==> src/rtl/viterbi_tbu.sv <==
// Register-exchange survivor memory and decision output for a 4-state (K=3) Viterbi decoder.
// Emits the bit decided TBL steps ago on the minimum-metric survivor path.
module viterbi_tbu #(
    parameter int TBL  = 15,
    parameter int PM_W = 8
) (
    input  logic            clk,
    input  logic            rst,
    input  logic            valid_i,
    input  logic [3:0]      dec_bits_i,
    input  logic [PM_W-1:0] pm_new_s0_i,
    input  logic [PM_W-1:0] pm_new_s1_i,
    input  logic [PM_W-1:0] pm_new_s2_i,
    input  logic [PM_W-1:0] pm_new_s3_i,
    output logic            decoded_bit_o,
    output logic            valid_o
);

    localparam int CNT_W = $clog2(TBL + 1);
    localparam logic [CNT_W-1:0] CNT_FULL = CNT_W'(TBL);

    logic [TBL:0]     surv_q [4];
    logic [TBL:0]     surv_d [4];
    logic [CNT_W-1:0] cnt_q, cnt_d;
    logic             full_q, full_d;
    logic             bit_q, bit_d;
    logic             vld_q, vld_d;
    logic [1:0]       winner;

    // Strict less-than keeps the lower index on ties.
    function automatic logic [1:0] min_state(input logic [PM_W-1:0] m0, input logic [PM_W-1:0] m1,
                                             input logic [PM_W-1:0] m2, input logic [PM_W-1:0] m3);
        logic [1:0]      idx;
        logic [PM_W-1:0] best;
        idx  = 2'd0;
        best = m0;
        if (m1 < best) begin idx = 2'd1; best = m1; end
        if (m2 < best) begin idx = 2'd2; best = m2; end
        if (m3 < best) begin idx = 2'd3; end
        return idx;
    endfunction

    always_comb begin
        winner = min_state(pm_new_s0_i, pm_new_s1_i, pm_new_s2_i, pm_new_s3_i);
        for (int ns = 0; ns < 4; ns++) begin
            surv_d[ns] = surv_q[ns];
            if (valid_i) begin
                surv_d[ns] = {surv_q[2 * (ns % 2) + int'(dec_bits_i[ns])][TBL-1:0], ns[1]};
            end
        end
        cnt_d  = cnt_q;
        bit_d  = bit_q;
        if (valid_i) begin
            if (cnt_q != CNT_FULL) cnt_d = cnt_q + 1'b1;
            bit_d = surv_d[winner][TBL];
        end
        full_d = full_q | (cnt_d == CNT_FULL);
        vld_d  = valid_i & full_q;
    end

    always_ff @(posedge clk or posedge rst) begin
        if (rst) begin
            for (int s = 0; s < 4; s++) surv_q[s] <= '0;
            cnt_q  <= '0;
            full_q <= 1'b0;
            bit_q  <= 1'b0;
            vld_q  <= 1'b0;
        end else begin
            for (int s = 0; s < 4; s++) surv_q[s] <= surv_d[s];
            cnt_q  <= cnt_d;
            full_q <= full_d;
            bit_q  <= bit_d;
            vld_q  <= vld_d;
        end
    end

    assign decoded_bit_o = bit_q;
    assign valid_o       = vld_q;

endmodule

==> config.mk <==
export PLATFORM = ihp-sg13g2
export DESIGN_NAME = viterbi_tbu
export DESIGN_NICKNAME = d
export VERILOG_FILES = /design/src/rtl/viterbi_tbu.sv
export SDC_FILE = /design/constraint.sdc
export NUM_CORES = 1
export LEC_CHECK = 0
export BUFFER_PORTS_ARGS = -buffer_cell sg13g2_buf_1
export CORE_MARGIN = 20
export CORE_UTILIZATION = 40
export CTS_CLUSTER_DIAMETER = 150
export DETAILED_ROUTE_END_ITERATION = 10
export GPL_TIMING_DRIVEN = 0
export HOLD_SLACK_MARGIN = 0.15
export PLACE_DENSITY = 0.65
export SLEW_MARGIN = 20
export SYNTH_ARGS = -nofsm -noshare
export SYNTH_HDL_FRONTEND = slang
export SYNTH_SLANG_ARGS = --single-unit
==> constraint.sdc <==
create_clock -name clk -period 2.5 [get_ports clk]
set_input_delay 0.5 -clock clk [delete_from_list [all_inputs] [get_ports clk]]
set_output_delay 0.5 -clock clk [all_outputs]
set_load 0.03 [all_outputs]
==> results of run 1 <==
==> sequential cells by signal, summed over array words and instances, names as in the netlist <==
signal	flops
cnt_q	4
valid_o	1
full_q	1
surv_q	63
decoded_bit_o	1
==> final timing paths <==
path	endpoint	slack (ns)	cells past startpoint
worst max-delay path	decoded_bit_o	0.04	17
worst max register to register	decoded_bit_o	1.43	8
min in group asynchronous	surv_q[59]	0.70	4
max in group asynchronous	cnt_q[3]	1.22	6
worst min register to register	valid_o	0.28	1
worst min-delay path	valid_o	0.28	1
==> cells by family after synthesis <==
| family | Yosys count | share of synthesized area [%] |
|---|---|---|
| AND/OR/NAND/NOR | 212 | 24.2 |
| AO/OA/AOI/OAI | 169 | 21.5 |
| flip-flops | 70 | 45.2 |
| buffers and inverters | 57 | 5.30 |
| multiplexers | 16 | 3.82 |
==> stage by stage <==
stage	setup WS [ns]	instance area, um^2
global route	-0.0645	8820
detailed placement	-0.481	8150
CTS	0.0246	8640
finish	0.0353	8820
floorplan	0.0398	7600
global placement	-0.273	7860
==> per-layer routing <==
metal / global-route usage [%] / share of wire, % / wire length [um]
Metal2: 18.0 / 48 / 8140
Metal3: 13.3 / 49 / 8280
Metal4: 0.0144 / 3.5 / 595
Metal5: 0 / 0.076 / 13
==> area by class of cell <==
cell class	count	area (um^2)
plain buffers	31	269
clock buffers	17	392
clock inverters	10	54.4
fillers	1085	9340
inverters	26	143
multi-input cells	397	3770
flip-flops and latches	70	3430
repair buffers	93	764
==> repair_timing <==
| item | 4_1_cts | 5_1_grt |
|---|---|---|
| endpoints found under the setup margin | 1 | 1 |
| pin swaps | 4 | 14 |
| gates resized for setup | 2 | 11 |
| setup buffers | 5 | 12 |
==> synth_stat cells (2+ instances only) <==
cell type / instances
sg13g2_a22oi_1: 6
sg13g2_nand4_1: 2
sg13g2_o21ai_1: 14
sg13g2_nor2b_1: 67
sg13g2_and3_1: 4
sg13g2_nand2_1: 15
sg13g2_inv_1: 25
sg13g2_nor4_2: 2
sg13g2_nand3_1: 7
sg13g2_a221oi_1: 13
sg13g2_dfrbpq_1: 70
sg13g2_a21oi_1: 131
sg13g2_nor2_1: 79
sg13g2_mux2_1: 16
sg13g2_nor2b_2: 2
sg13g2_buf_2: 2
sg13g2_or4_1: 3
sg13g2_buf_4: 2
sg13g2_buf_1: 26
sg13g2_a21o_1: 3
sg13g2_or2_1: 4
sg13g2_nor3_1: 4
sg13g2_and2_1: 6
sg13g2_nand2b_1: 11
sg13g2_nand3b_1: 3
sg13g2_nor4_1: 2
==> report_power, final <==
| part | switching [mW] | total (mW) | internal (mW) |
|---|---|---|---|
| sequential | 0.0659 | 1.69 | 1.63 |
| combinational | 0.239 | 0.454 | 0.215 |
| clock | 0.322 | 0.817 | 0.494 |
| total | 0.627 | 2.97 | 2.34 |
==> results.txt, run 1 <==
----------------------------------------------------
[Worst setup path]
  CP max-delay cell ... sg13g2_mux2_1
  WP data arrival ... 2.68 ns
  Worst path top cell family by delay ... compound AO/OA/AOI/OAI gates
  Most prevalent standard cell on the critical path ... sg13g2_a221oi_1
  Peak per-stage delay on the critical path ... between 0.2 and 0.25 ns
  Required time of the worst setup path ... approximately 2.7 ns
  CP Launch Point ... pm_new_s1_i[3]
  Worst R2R Start ... surv_q[62]
  Number of buffer and inverter instances along the worst setup path ... 5
  CP cell instances ... buf_1 -> nor2b_2 -> a221oi_1 -> a221oi_1 -> o21ai_1 -> buf_4 -> buf_8 -> mux2_1 -> a221oi_1 -> buf_2 -> buf_1 -> and3_1 -> nor4_1 -> or4_1 -> a221oi_1 -> mux2_1 -> mux2_1
  Critical path fanouts, max ... 6
  CP Launch Type ... input pin
  Critical Path End Type ... flop
  Setup CP Type ... in -> reg

[Die]
  Number of top-level pins ... 41
  Taps Inserted ... 0
  Die height ... between 150 and 200 um
  Initial core utilization ... 41.8%
  Die X ... around 180 um
  FP Rows ... 35
  Core ar. ... 18200 um^2
  Area of the die ... ~32000 um^2

[Logic synthesis]
  Yosys Warn Count ... 1
  Netlist area before placement ... roughly 7600 um^2
  Yosys top cell area share ... a little under half
  Most used DFF post-synth ... sg13g2_dfrbpq_1
  Number of unique standard cell types used by synthesis ... 31
  Mean Syn Cell Area ... about 14 um^2
  Sequential element share of the synthesized area ... between 40 and 50%
  Top area cells in the synthesized netlist ... sg13g2_dfrbpq_1 (45%), sg13g2_a21oi_1 (16%), sg13g2_nor2b_1 (8.0%)
  Cell taking the most area after synthesis ... sg13g2_dfrbpq_1
  Gate count after technology mapping ... between 500 and 600
  Post-synthesis register bit count ... 70
  Net count after synthesis ... 563

[Layout]
  Number of antenna repair diodes ... 0
  Final layout net count ... 675
  Final core utilization ... between 40% and 50%
  Most frequent standard cell in the layout excluding fill and tap cells ... sg13g2_a21oi_1
  Non-filler cells, final ... 644
  Fraction of layout cells with a size suffix above 1 ... between 5 and 6%
  Area Overhead vs Synth ... 16.1%
  Most used cells in the layout excluding fill and tap cells ... sg13g2_a21oi_1 (130), sg13g2_buf_1 (114), sg13g2_nor2_1 (79)

[Timing]
  Final number of max-transition violations ... 0
  Worst hold margin ... 0.282 ns
  Worst-margin pin slew ... ~0.25 ns
  Worst slew slack as a fraction of its limit ... roughly nine tenths
  Final Hold Violating Endpoints ... 0
  Number of max-fanout violations in the final report ... 1
  Maximum clock frequency ... 406 MHz
  Setup repair after global routing missed its margin ... yes
  Fin Setup TNS ... 0 ns
  Tcrit/Tclk final ... a little over nine tenths
  Largest clock skew in the final design ... around 0.0056 ns
  Final-report setup violation count ... 0
  Minimum clock period ... 2.46 ns

[CTS]
  Skew-Pair Late Insertion Delay ... about 0.34 ns
  Number of buffers between clock root and the deepest sink ... 2
  H-tree levels ... 4
  Total clock buffers created by CTS ... 17
  CTS Hold Buffers Added ... 0
  CTS clk-pin slew, worst paths ... approximately 0.030 ns
  Number of clock sinks ... 70
  Clock tree from TritonCTS ... built
  Buffer type at the clock tree root ... sg13g2_buf_4

[Power]
  Total Power Consumption ... ~3.0 mW
  Total leakage power ... 629 nW
  Maximum vdd drop ... around 0.0026 V
  Power density cells ... roughly 340 nW/um^2

[Global route]
  Pin count of the biggest net entering global routing ... 17
  First-pass GRT wire length ... between 20000 and 30000 um
  Vias in the first global route ... roughly 4300
  GRT Util Overall ... under 10%
  Remaining Overflow, GRT ... 0
  Number of antenna violations at the first check in global routing ... 0

[Placement]
  Gp weighted congestion ... around 0.54
  I/O Buffers ... 37
  Cell count after placement ... 600
  Half-perimeter wire length after placement ... 13500 um

[Job]
  Reported max-cap violation count ... 0

[Detailed routing]
  Count of TritonRoute iterations in the first routing pass ... 4
  DRC viols ... 0
  Via Count ... between 4000 and 5000
  Routed wire length ... between 15000 and 20000 um
  Number of nets with antenna violations after routing ... 0
  Number of design-rule violations left by the first detailed-router iteration ... roughly 220
  Detailed-route wire length per cell ... between 20 and 30 um
  Number of vias per cell after detailed routing ... between 6 and 7

[Hold path]
  Worst min-delay path startpoint ... full_q
  Worst hold path class ... reg -> reg

[Run status]
  Outcome ... finished, violations left
  Failing checks ... max-fanout violations

----------------------------------------------------
Power figures use the tool's default switching activity.
==> inputs of run 2 (changes only) <==
CORE_MARGIN = 18   (was 20)
==> run 2 against run 1 <==
Total power down 1.0%. Non-clock buffer count fell by 10. Design area fell by 1.4%. Critical path depth down 2. Combinational power down 3%. The flow still finishes with violations (max-fanout violations). Routed wire length is 0.33% lower. Largest power group unchanged. Clock power fell by 2%. Setup slack gained 0.069 ns. Sequential cell count stayed put. Register-to-register slack improved by 0.02 ns. Sequential share of layout area up 0.57 points. Critical endpoint unchanged. Global-route usage increased by 0.19 points.
==> results.txt, run 2 (synthesis results as in run 1) <==
----------------------------------------------------
[Power]
  Share of total power in sequential cells ... 57.6% (was 57.1%)
  NetSw ... 0.606 mW (was 0.627 mW)
  Maximum vdd drop ... 0.00227 V (was 0.00256 V)
  Power density cells ... 338 nW/um^2 (was 336 nW/um^2)
  Internal power ... 2.33 mW (was 2.34 mW)
  Switching power as a share of total power ... 20.7% (was 21.1%)
  Portion of total power attributed to combinational logic ... 15.1% (was 15.3%)
  Clock network power share ... 27.3% (was 27.6%)
  Total Power Consumption ... 2.93 mW (was 2.97 mW)
  Total leakage power ... 668 nW (was 629 nW)

[Timing]
  Number of max-fanout violations in the final report ... 1 (unchanged)
  Worst-margin pin slew ... 0.247 ns (was 0.254 ns)
  Worst slew slack as a fraction of its limit ... 90.2% (was 89.9%)
  Final number of max-transition violations ... 0 (unchanged)
  Final-report setup violation count ... 0 (unchanged)
  Final Hold Violating Endpoints ... 0 (unchanged)
  Minimum clock period ... 2.40 ns (was 2.46 ns)
  Maximum clock frequency ... 417 MHz (was 406 MHz)
  Largest clock skew in the final design ... 0.00370 ns (was 0.00560 ns)
  Tcrit/Tclk final ... 95.8% (was 98.6%)
  Worst hold margin ... 0.281 ns (was 0.282 ns)

[Die]
  Die X ... 174 um (was 178 um)
  Taps Inserted ... 0 (unchanged)
  Initial core utilization ... 40.7% (was 41.8%)
  Die height ... 174 um (was 178 um)
  Core ar. ... 18700 um^2 (was 18200 um^2)
  Number of top-level pins ... 41 (unchanged)
  Area of the die ... 30200 um^2 (was 31600 um^2)
  FP Rows ... 36 (was 35)

[Detailed routing]
  Routed wire length ... 17000 um (about the same)
  Via Count ... 4051 (was 4091)
  Number of design-rule violations left by the first detailed-router iteration ... 208 (was 222)
  Detailed-route wire length per cell ... 26.8 um (was 26.4 um)
  Number of vias per cell after detailed routing ... 6.39 (was 6.35)
  DRC viols ... 0 (unchanged)
  Count of TritonRoute iterations in the first routing pass ... 4 (unchanged)
  Number of nets with antenna violations after routing ... 0 (unchanged)

[CTS]
  Buffer type at the clock tree root ... sg13g2_buf_4 (unchanged)
  Skew-Pair Late Insertion Delay ... 0.33 ns (was 0.34 ns)
  Number of clock sinks ... 70 (unchanged)
  Clock tree from TritonCTS ... built (unchanged)
  Number of buffers between clock root and the deepest sink ... 2 (unchanged)
  Total clock buffers created by CTS ... 17 (unchanged)
  H-tree levels ... 4 (unchanged)
  CTS clk-pin slew, worst paths ... 0.03 ns (about the same)
  CTS Hold Buffers Added ... 0 (unchanged)

[Global route]
  Pin count of the biggest net entering global routing ... 17 (unchanged)
  Number of antenna violations at the first check in global routing ... 0 (unchanged)
  Vias in the first global route ... 4154 (was 4286)
  GRT Util Overall ... 7.88% (was 7.69%)
  First-pass GRT wire length ... 27100 um (was 27600 um)
  Remaining Overflow, GRT ... 0 (unchanged)

[Layout]
  Most flop-heavy register ... surv_q (unchanged)
  Number of antenna repair diodes ... 0 (unchanged)
  Fraction of layout cells with a size suffix above 1 ... 5.52% (was 5.75%)
  Most frequent standard cell in the layout excluding fill and tap cells ... sg13g2_a21oi_1 (unchanged)
  Top Registers ... surv_q (63), cnt_q (4) (unchanged)
  Number of flip-flops in the largest register ... 63 (unchanged)
  Final design instance area without fill ... 8690 um^2 (was 8820 um^2)
  Final-layout fill cell count ... 1132 (was 1085)
  Final layout net count ... 665 (was 675)
  Final core utilization ... 46.5% (was 48.6%)
  Area Overhead vs Synth ... 14.5% (was 16.1%)
  Most used cells in the layout excluding fill and tap cells ... sg13g2_a21oi_1 (131), sg13g2_buf_1 (106), sg13g2_nor2_1 (79) (was sg13g2_a21oi_1 (130), sg13g2_buf_1 (114), sg13g2_nor2_1 (79))

[Hold path]
  Worst hold path class ... reg -> reg (unchanged)

[Worst setup path]
  Critical Path End Type ... flop (unchanged)
  Required time of the worst setup path ... 2.72 ns (about the same)
  WP data arrival ... 2.61 ns (was 2.68 ns)
  CP Launch Type ... input pin (unchanged)
  Critical path fanouts, max ... 6 (unchanged)
  Setup CP Type ... in -> reg (unchanged)

[Placement]
  Gp weighted congestion ... 0.542 (was 0.535)
  Half-perimeter wire length after placement ... 13500 um (about the same)
  I/O Buffers ... 37 (unchanged)
  Post-placement cell area ... 8140 um^2 (was 8150 um^2)

[Job]
  Reported max-cap violation count ... 0 (unchanged)

[Run status]
  Failing checks ... max-fanout violations (unchanged)
  Outcome ... finished, violations left (unchanged)

----------------------------------------------------
[run 2: metal layers]
metal | track usage, % | wire length [um]
Metal2 | 18.7 | 8080
Metal5 | 0 | 37
Metal4 | 0.538 | 1090
Metal3 | 13.0 | 7770
[run 2: what timing repair did]
action                                  CTS  global route
setup buffers                             1             7
resized for setup                         3             5
endpoints found under the setup margin    1             1
pin swaps                                 3            11
[run 2: layout make-up]
class | instances | area [um^2] | area share, %
buffer | 31 | 269 | 3.09
inverter | 26 | 143 | 1.65
sequential | 70 | 3430 | 39.4
clock inverter | 10 | 54.4 | 0.626
multi-input combinational | 397 | 3770 | 43.4
clock buffer | 17 | 392 | 4.51
timing repair buffer | 83 | 637 | 7.32
[run 2: power by group through the flow]
stage	Clock [mW]	Combinational, mW	Sequential (mW)
after floorplan	0	0.298	1.69
after global placement	0	0.394	1.70
after detailed placement	0	0.425	1.70
after CTS	0.816	0.429	1.69
after global routing	0.863	0.493	1.70
final	0.802	0.442	1.69
[run 2: final timing paths]
path	startpoint	endpoint	slack, ns	depth (start not counted)
worst max-delay path	pm_new_s1_i[0]	decoded_bit_o	0.10	15
worst min-delay path	full_q	valid_o	0.28	1
worst max register to register	surv_q[62]	decoded_bit_o	1.45	8
worst min register to register	full_q	valid_o	0.28	1
max in group asynchronous	rst	surv_q[56]	1.29	5
min in group asynchronous	rst	surv_q[62]	0.62	3
[run 2: stage by stage]
stage,cells,setup WS (ns),setup TNS [ns]
after floorplan,524,0.0398,0
after CTS,627,0.0104,0
after global routing,634,-0.00542,-0.00542
final,634,0.104,0
after detailed placement,599,-0.515,-0.515
after global placement,561,-0.306,-0.306
[run 2: worst max-delay path, stage by stage]
cell and delay (ns):
sg13g2_buf_8 0.06, sg13g2_nand2b_2 0.11, sg13g2_a221oi_1 0.15, sg13g2_a221oi_1 0.15, sg13g2_o21ai_1 0.12, sg13g2_buf_4 0.13, sg13g2_mux2_1 0.16, sg13g2_a221oi_1 0.15
sg13g2_buf_2 0.15, sg13g2_a21o_2 0.13, sg13g2_a221oi_1 0.08, sg13g2_or4_1 0.23, sg13g2_a221oi_1 0.16, sg13g2_mux2_1 0.21, sg13g2_mux2_1 0.12
==> inputs of run 3 (changes only) <==
CORE_ASPECT_RATIO = 1.75   (was not set)
CORE_MARGIN = not set   (was 18)
GPL_ROUTABILITY_DRIVEN = 0   (was not set)
==> run 3 against run 2 <==
The flow still finishes with violations (max-fanout violations). First-iteration DRC count rose by 84%. Clock skew rose by 0.00079 ns. Utilization rose by 3.3 points. Hold slack worse by 0.0036 ns. Die area grew 0.11%. Critical endpoint unchanged.
==> results.txt, run 3 (synthesis results as in run 1) <==
----------------------------------------------------
[Timing]
  Number of max-fanout violations in the final report ... 1 (unchanged)
  Tcrit/Tclk final ... 97.8% (was 95.8%)
  Largest clock skew in the final design ... 0.00449 ns (was 0.00370 ns)
  Final-report setup violation count ... 0 (unchanged)
  Minimum clock period ... 2.44 ns (was 2.40 ns)
  Final number of max-transition violations ... 0 (unchanged)
  Fin Setup TNS ... 0 ns (unchanged)
  Worst slew slack as a fraction of its limit ... 90.0% (was 90.2%)
  Final Hold Violating Endpoints ... 0 (unchanged)
  Minimum setup slack in the final design ... 0.0560 ns (was 0.104 ns)
  Maximum clock frequency ... 409 MHz (was 417 MHz)
  Worst-margin pin slew ... 0.250 ns (was 0.247 ns)
  Setup repair after global routing missed its margin ... yes

[Layout]
  Fraction of layout cells with a size suffix above 1 ... 6.03% (was 5.52%)
  Most frequent standard cell in the layout excluding fill and tap cells ... sg13g2_a21oi_1 (unchanged)
  Most used cells in the layout excluding fill and tap cells ... sg13g2_a21oi_1 (130), sg13g2_buf_1 (116), sg13g2_nor2_1 (79) (was sg13g2_a21oi_1 (131), sg13g2_buf_1 (106), sg13g2_nor2_1 (79))
  Most flop-heavy register ... surv_q (unchanged)
  Number of flip-flops in the largest register ... 63 (unchanged)
  Number of antenna repair diodes ... 0 (unchanged)
  Top Registers ... surv_q (63), cnt_q (4) (unchanged)
  Final-layout fill cell count ... 1122 (was 1132)
  Final design instance area without fill ... 9190 um^2 (was 8690 um^2)
  Final layout net count ... 678 (was 665)
  Area Overhead vs Synth ... 21.0% (was 14.5%)

[Worst setup path]
  Worst R2R Start ... surv_q[62] (unchanged)
  WP data arrival ... 2.62 ns (was 2.61 ns)
  CP Launch Type ... input pin (unchanged)
  Required time of the worst setup path ... 2.67 ns (was 2.72 ns)
  CP Launch Point ... pm_new_s1_i[4] (was pm_new_s1_i[0])
  CP max-delay cell ... sg13g2_or4_1 (unchanged)
  Critical path fanouts, max ... 7 (was 6)
  CP cell instances ... buf_2 -> nor2b_1 -> nor4_2 -> inv_1 -> o21ai_1 -> buf_4 -> mux2_1 -> a221oi_1 -> buf_2 -> a21o_2 -> a221oi_1 -> or4_1 -> a221oi_1 -> mux2_1 -> mux2_1 (was buf_8 -> nand2b_2 -> a221oi_1 -> a221oi_1 -> o21ai_1 -> buf_4 -> mux2_1 -> a221oi_1 -> buf_2 -> a21o_2 -> a221oi_1 -> or4_1 -> a221oi_1 -> mux2_1 -> mux2_1)
  Setup CP Type ... in -> reg (unchanged)
  Peak per-stage delay on the critical path ... 0.25 ns (was 0.23 ns)
  Critical Path End Type ... flop (unchanged)
  Worst path top cell family by delay ... compound AO/OA/AOI/OAI gates (unchanged)
  Register-to-register setup slack ... 1.45 ns (about the same)
  Number of buffer and inverter instances along the worst setup path ... 4 (was 3)

[Global route]
  Number of antenna violations at the first check in global routing ... 0 (unchanged)
  Pin count of the biggest net entering global routing ... 17 (unchanged)
  GRT Util Overall ... 8.14% (was 7.88%)
  First-pass GRT wire length ... 27100 um (about the same)
  Vias in the first global route ... 3945 (was 4154)
  Remaining Overflow, GRT ... 0 (unchanged)

[Die]
  Taps Inserted ... 0 (unchanged)
  Die height ... 217 um (was 174 um)
  Initial core utilization ... 41.2% (was 40.7%)
  FP Rows ... 47 (was 36)
  Die X ... 139 um (was 174 um)
  Core ar. ... 18400 um^2 (was 18700 um^2)
  Area of the die ... 30200 um^2 (about the same)
  Number of top-level pins ... 41 (unchanged)

[Placement]
  Post-placement cell area ... 8150 um^2 (was 8140 um^2)
  I/O Buffers ... 37 (unchanged)
  Half-perimeter wire length after placement ... 14000 um (was 13500 um)
  Pre-CTS WS ... -0.511 ns (was -0.515 ns)

[Power]
  Power density cells ... 383 nW/um^2 (was 338 nW/um^2)
  Total leakage power ... 625 nW (was 668 nW)
  Maximum vdd drop ... 0.00279 V (was 0.00227 V)

[Detailed routing]
  Detailed-routed wire length on Metal4 ... 1510 um (was 1090 um)
  Count of TritonRoute iterations in the first routing pass ... 7 (was 4)
  Via Count ... 4268 (was 4051)
  DRC viols ... 0 (unchanged)
  Number of design-rule violations left by the first detailed-router iteration ... 382 (was 208)
  Total length of routed Metal3 wires ... 5870 um (was 7770 um)
  Number of vias per cell after detailed routing ... 6.60 (was 6.39)
  Routed wire length ... 17600 um (was 17000 um)
  Metal2 Wirelength ... 10200 um (was 8080 um)
  Detailed-route wire length per cell ... 27.2 um (was 26.8 um)
  Number of nets with antenna violations after routing ... 0 (unchanged)

[CTS]
  Skew-Pair Late Insertion Delay ... 0.29 ns (was 0.33 ns)
  Number of clock sinks ... 70 (unchanged)
  H-tree levels ... 4 (unchanged)
  CTS clk-pin slew, worst paths ... 0.03 ns (about the same)
  Number of buffers between clock root and the deepest sink ... 2 (unchanged)
  Buffer type at the clock tree root ... sg13g2_buf_8 (was sg13g2_buf_4)
  Total clock buffers created by CTS ... 17 (unchanged)
  Clock tree from TritonCTS ... built (unchanged)
  CTS Hold Buffers Added ... 0 (unchanged)

[Job]
  Reported max-cap violation count ... 0 (unchanged)

[Run status]
  Outcome ... finished, violations left (unchanged)
  Failing checks ... max-fanout violations (unchanged)

[Hold path]
  Worst hold path class ... reg -> reg (unchanged)
  Worst min-delay path startpoint ... full_q (unchanged)

----------------------------------------------------
[run 3: cell count changes in the layout (fill, tap and decap cells not counted), sizes merged]
cell  before  now
buf      131  144
[run 3: final timing paths]
kind | end | depth (start not counted)
setup / recovery | decoded_bit_o | 15
hold / removal | valid_o | 1
setup reg to reg | decoded_bit_o | 8
hold reg to reg | valid_o | 1
max in group asynchronous | surv_q[55] | 6
min in group asynchronous | surv_q[54] | 3
[run 3: where the power goes]
part	total, mW	internal (mW)	switching, mW
clock network	1.36	0.968	0.397
registers	1.69	1.63	0.0615
logic	0.460	0.214	0.246
total	3.52	2.81	0.704
[run 3: area by class of cell]
class | count | area [um^2] | area share (%)
timing repair buffer | 96 | 773 | 8.41
clock buffer | 17 | 749 | 8.15
multi-input combinational | 397 | 3770 | 41.0
inverter | 26 | 143 | 1.56
buffer | 31 | 269 | 2.92
clock inverter | 10 | 54.4 | 0.592
sequential | 70 | 3430 | 37.3
[run 3: layer usage]
layer   part of all wire (%)  track usage (%)  vias to the layer above
Metal1                     -                -                     2104
Metal3                    33             9.36                      221
Metal4                   8.6            0.348                        0
Metal2                    58             24.8                     1943
Metal5                     0                0                        -
[run 3: per-stage QoR]
stage               power (mW)  util (%)  hold WS, ns  instances
floorplan                 1.99         -        0.258        524
global placement          2.10      42.7        0.266        561
detailed placement        2.13      44.2        0.270        600
CTS                       3.51      49.1        0.278        636
global route              3.63      49.9        0.294        647
finish                    3.52      49.9        0.277        647
[run 3: timing repair]
action / in CTS / in global routing
gates resized for setup: 5 / 9
pin swaps: 7 / 14
endpoints found under the setup margin: 1 / 1
setup buffers: 9 / 12
cloned: 0 / 0
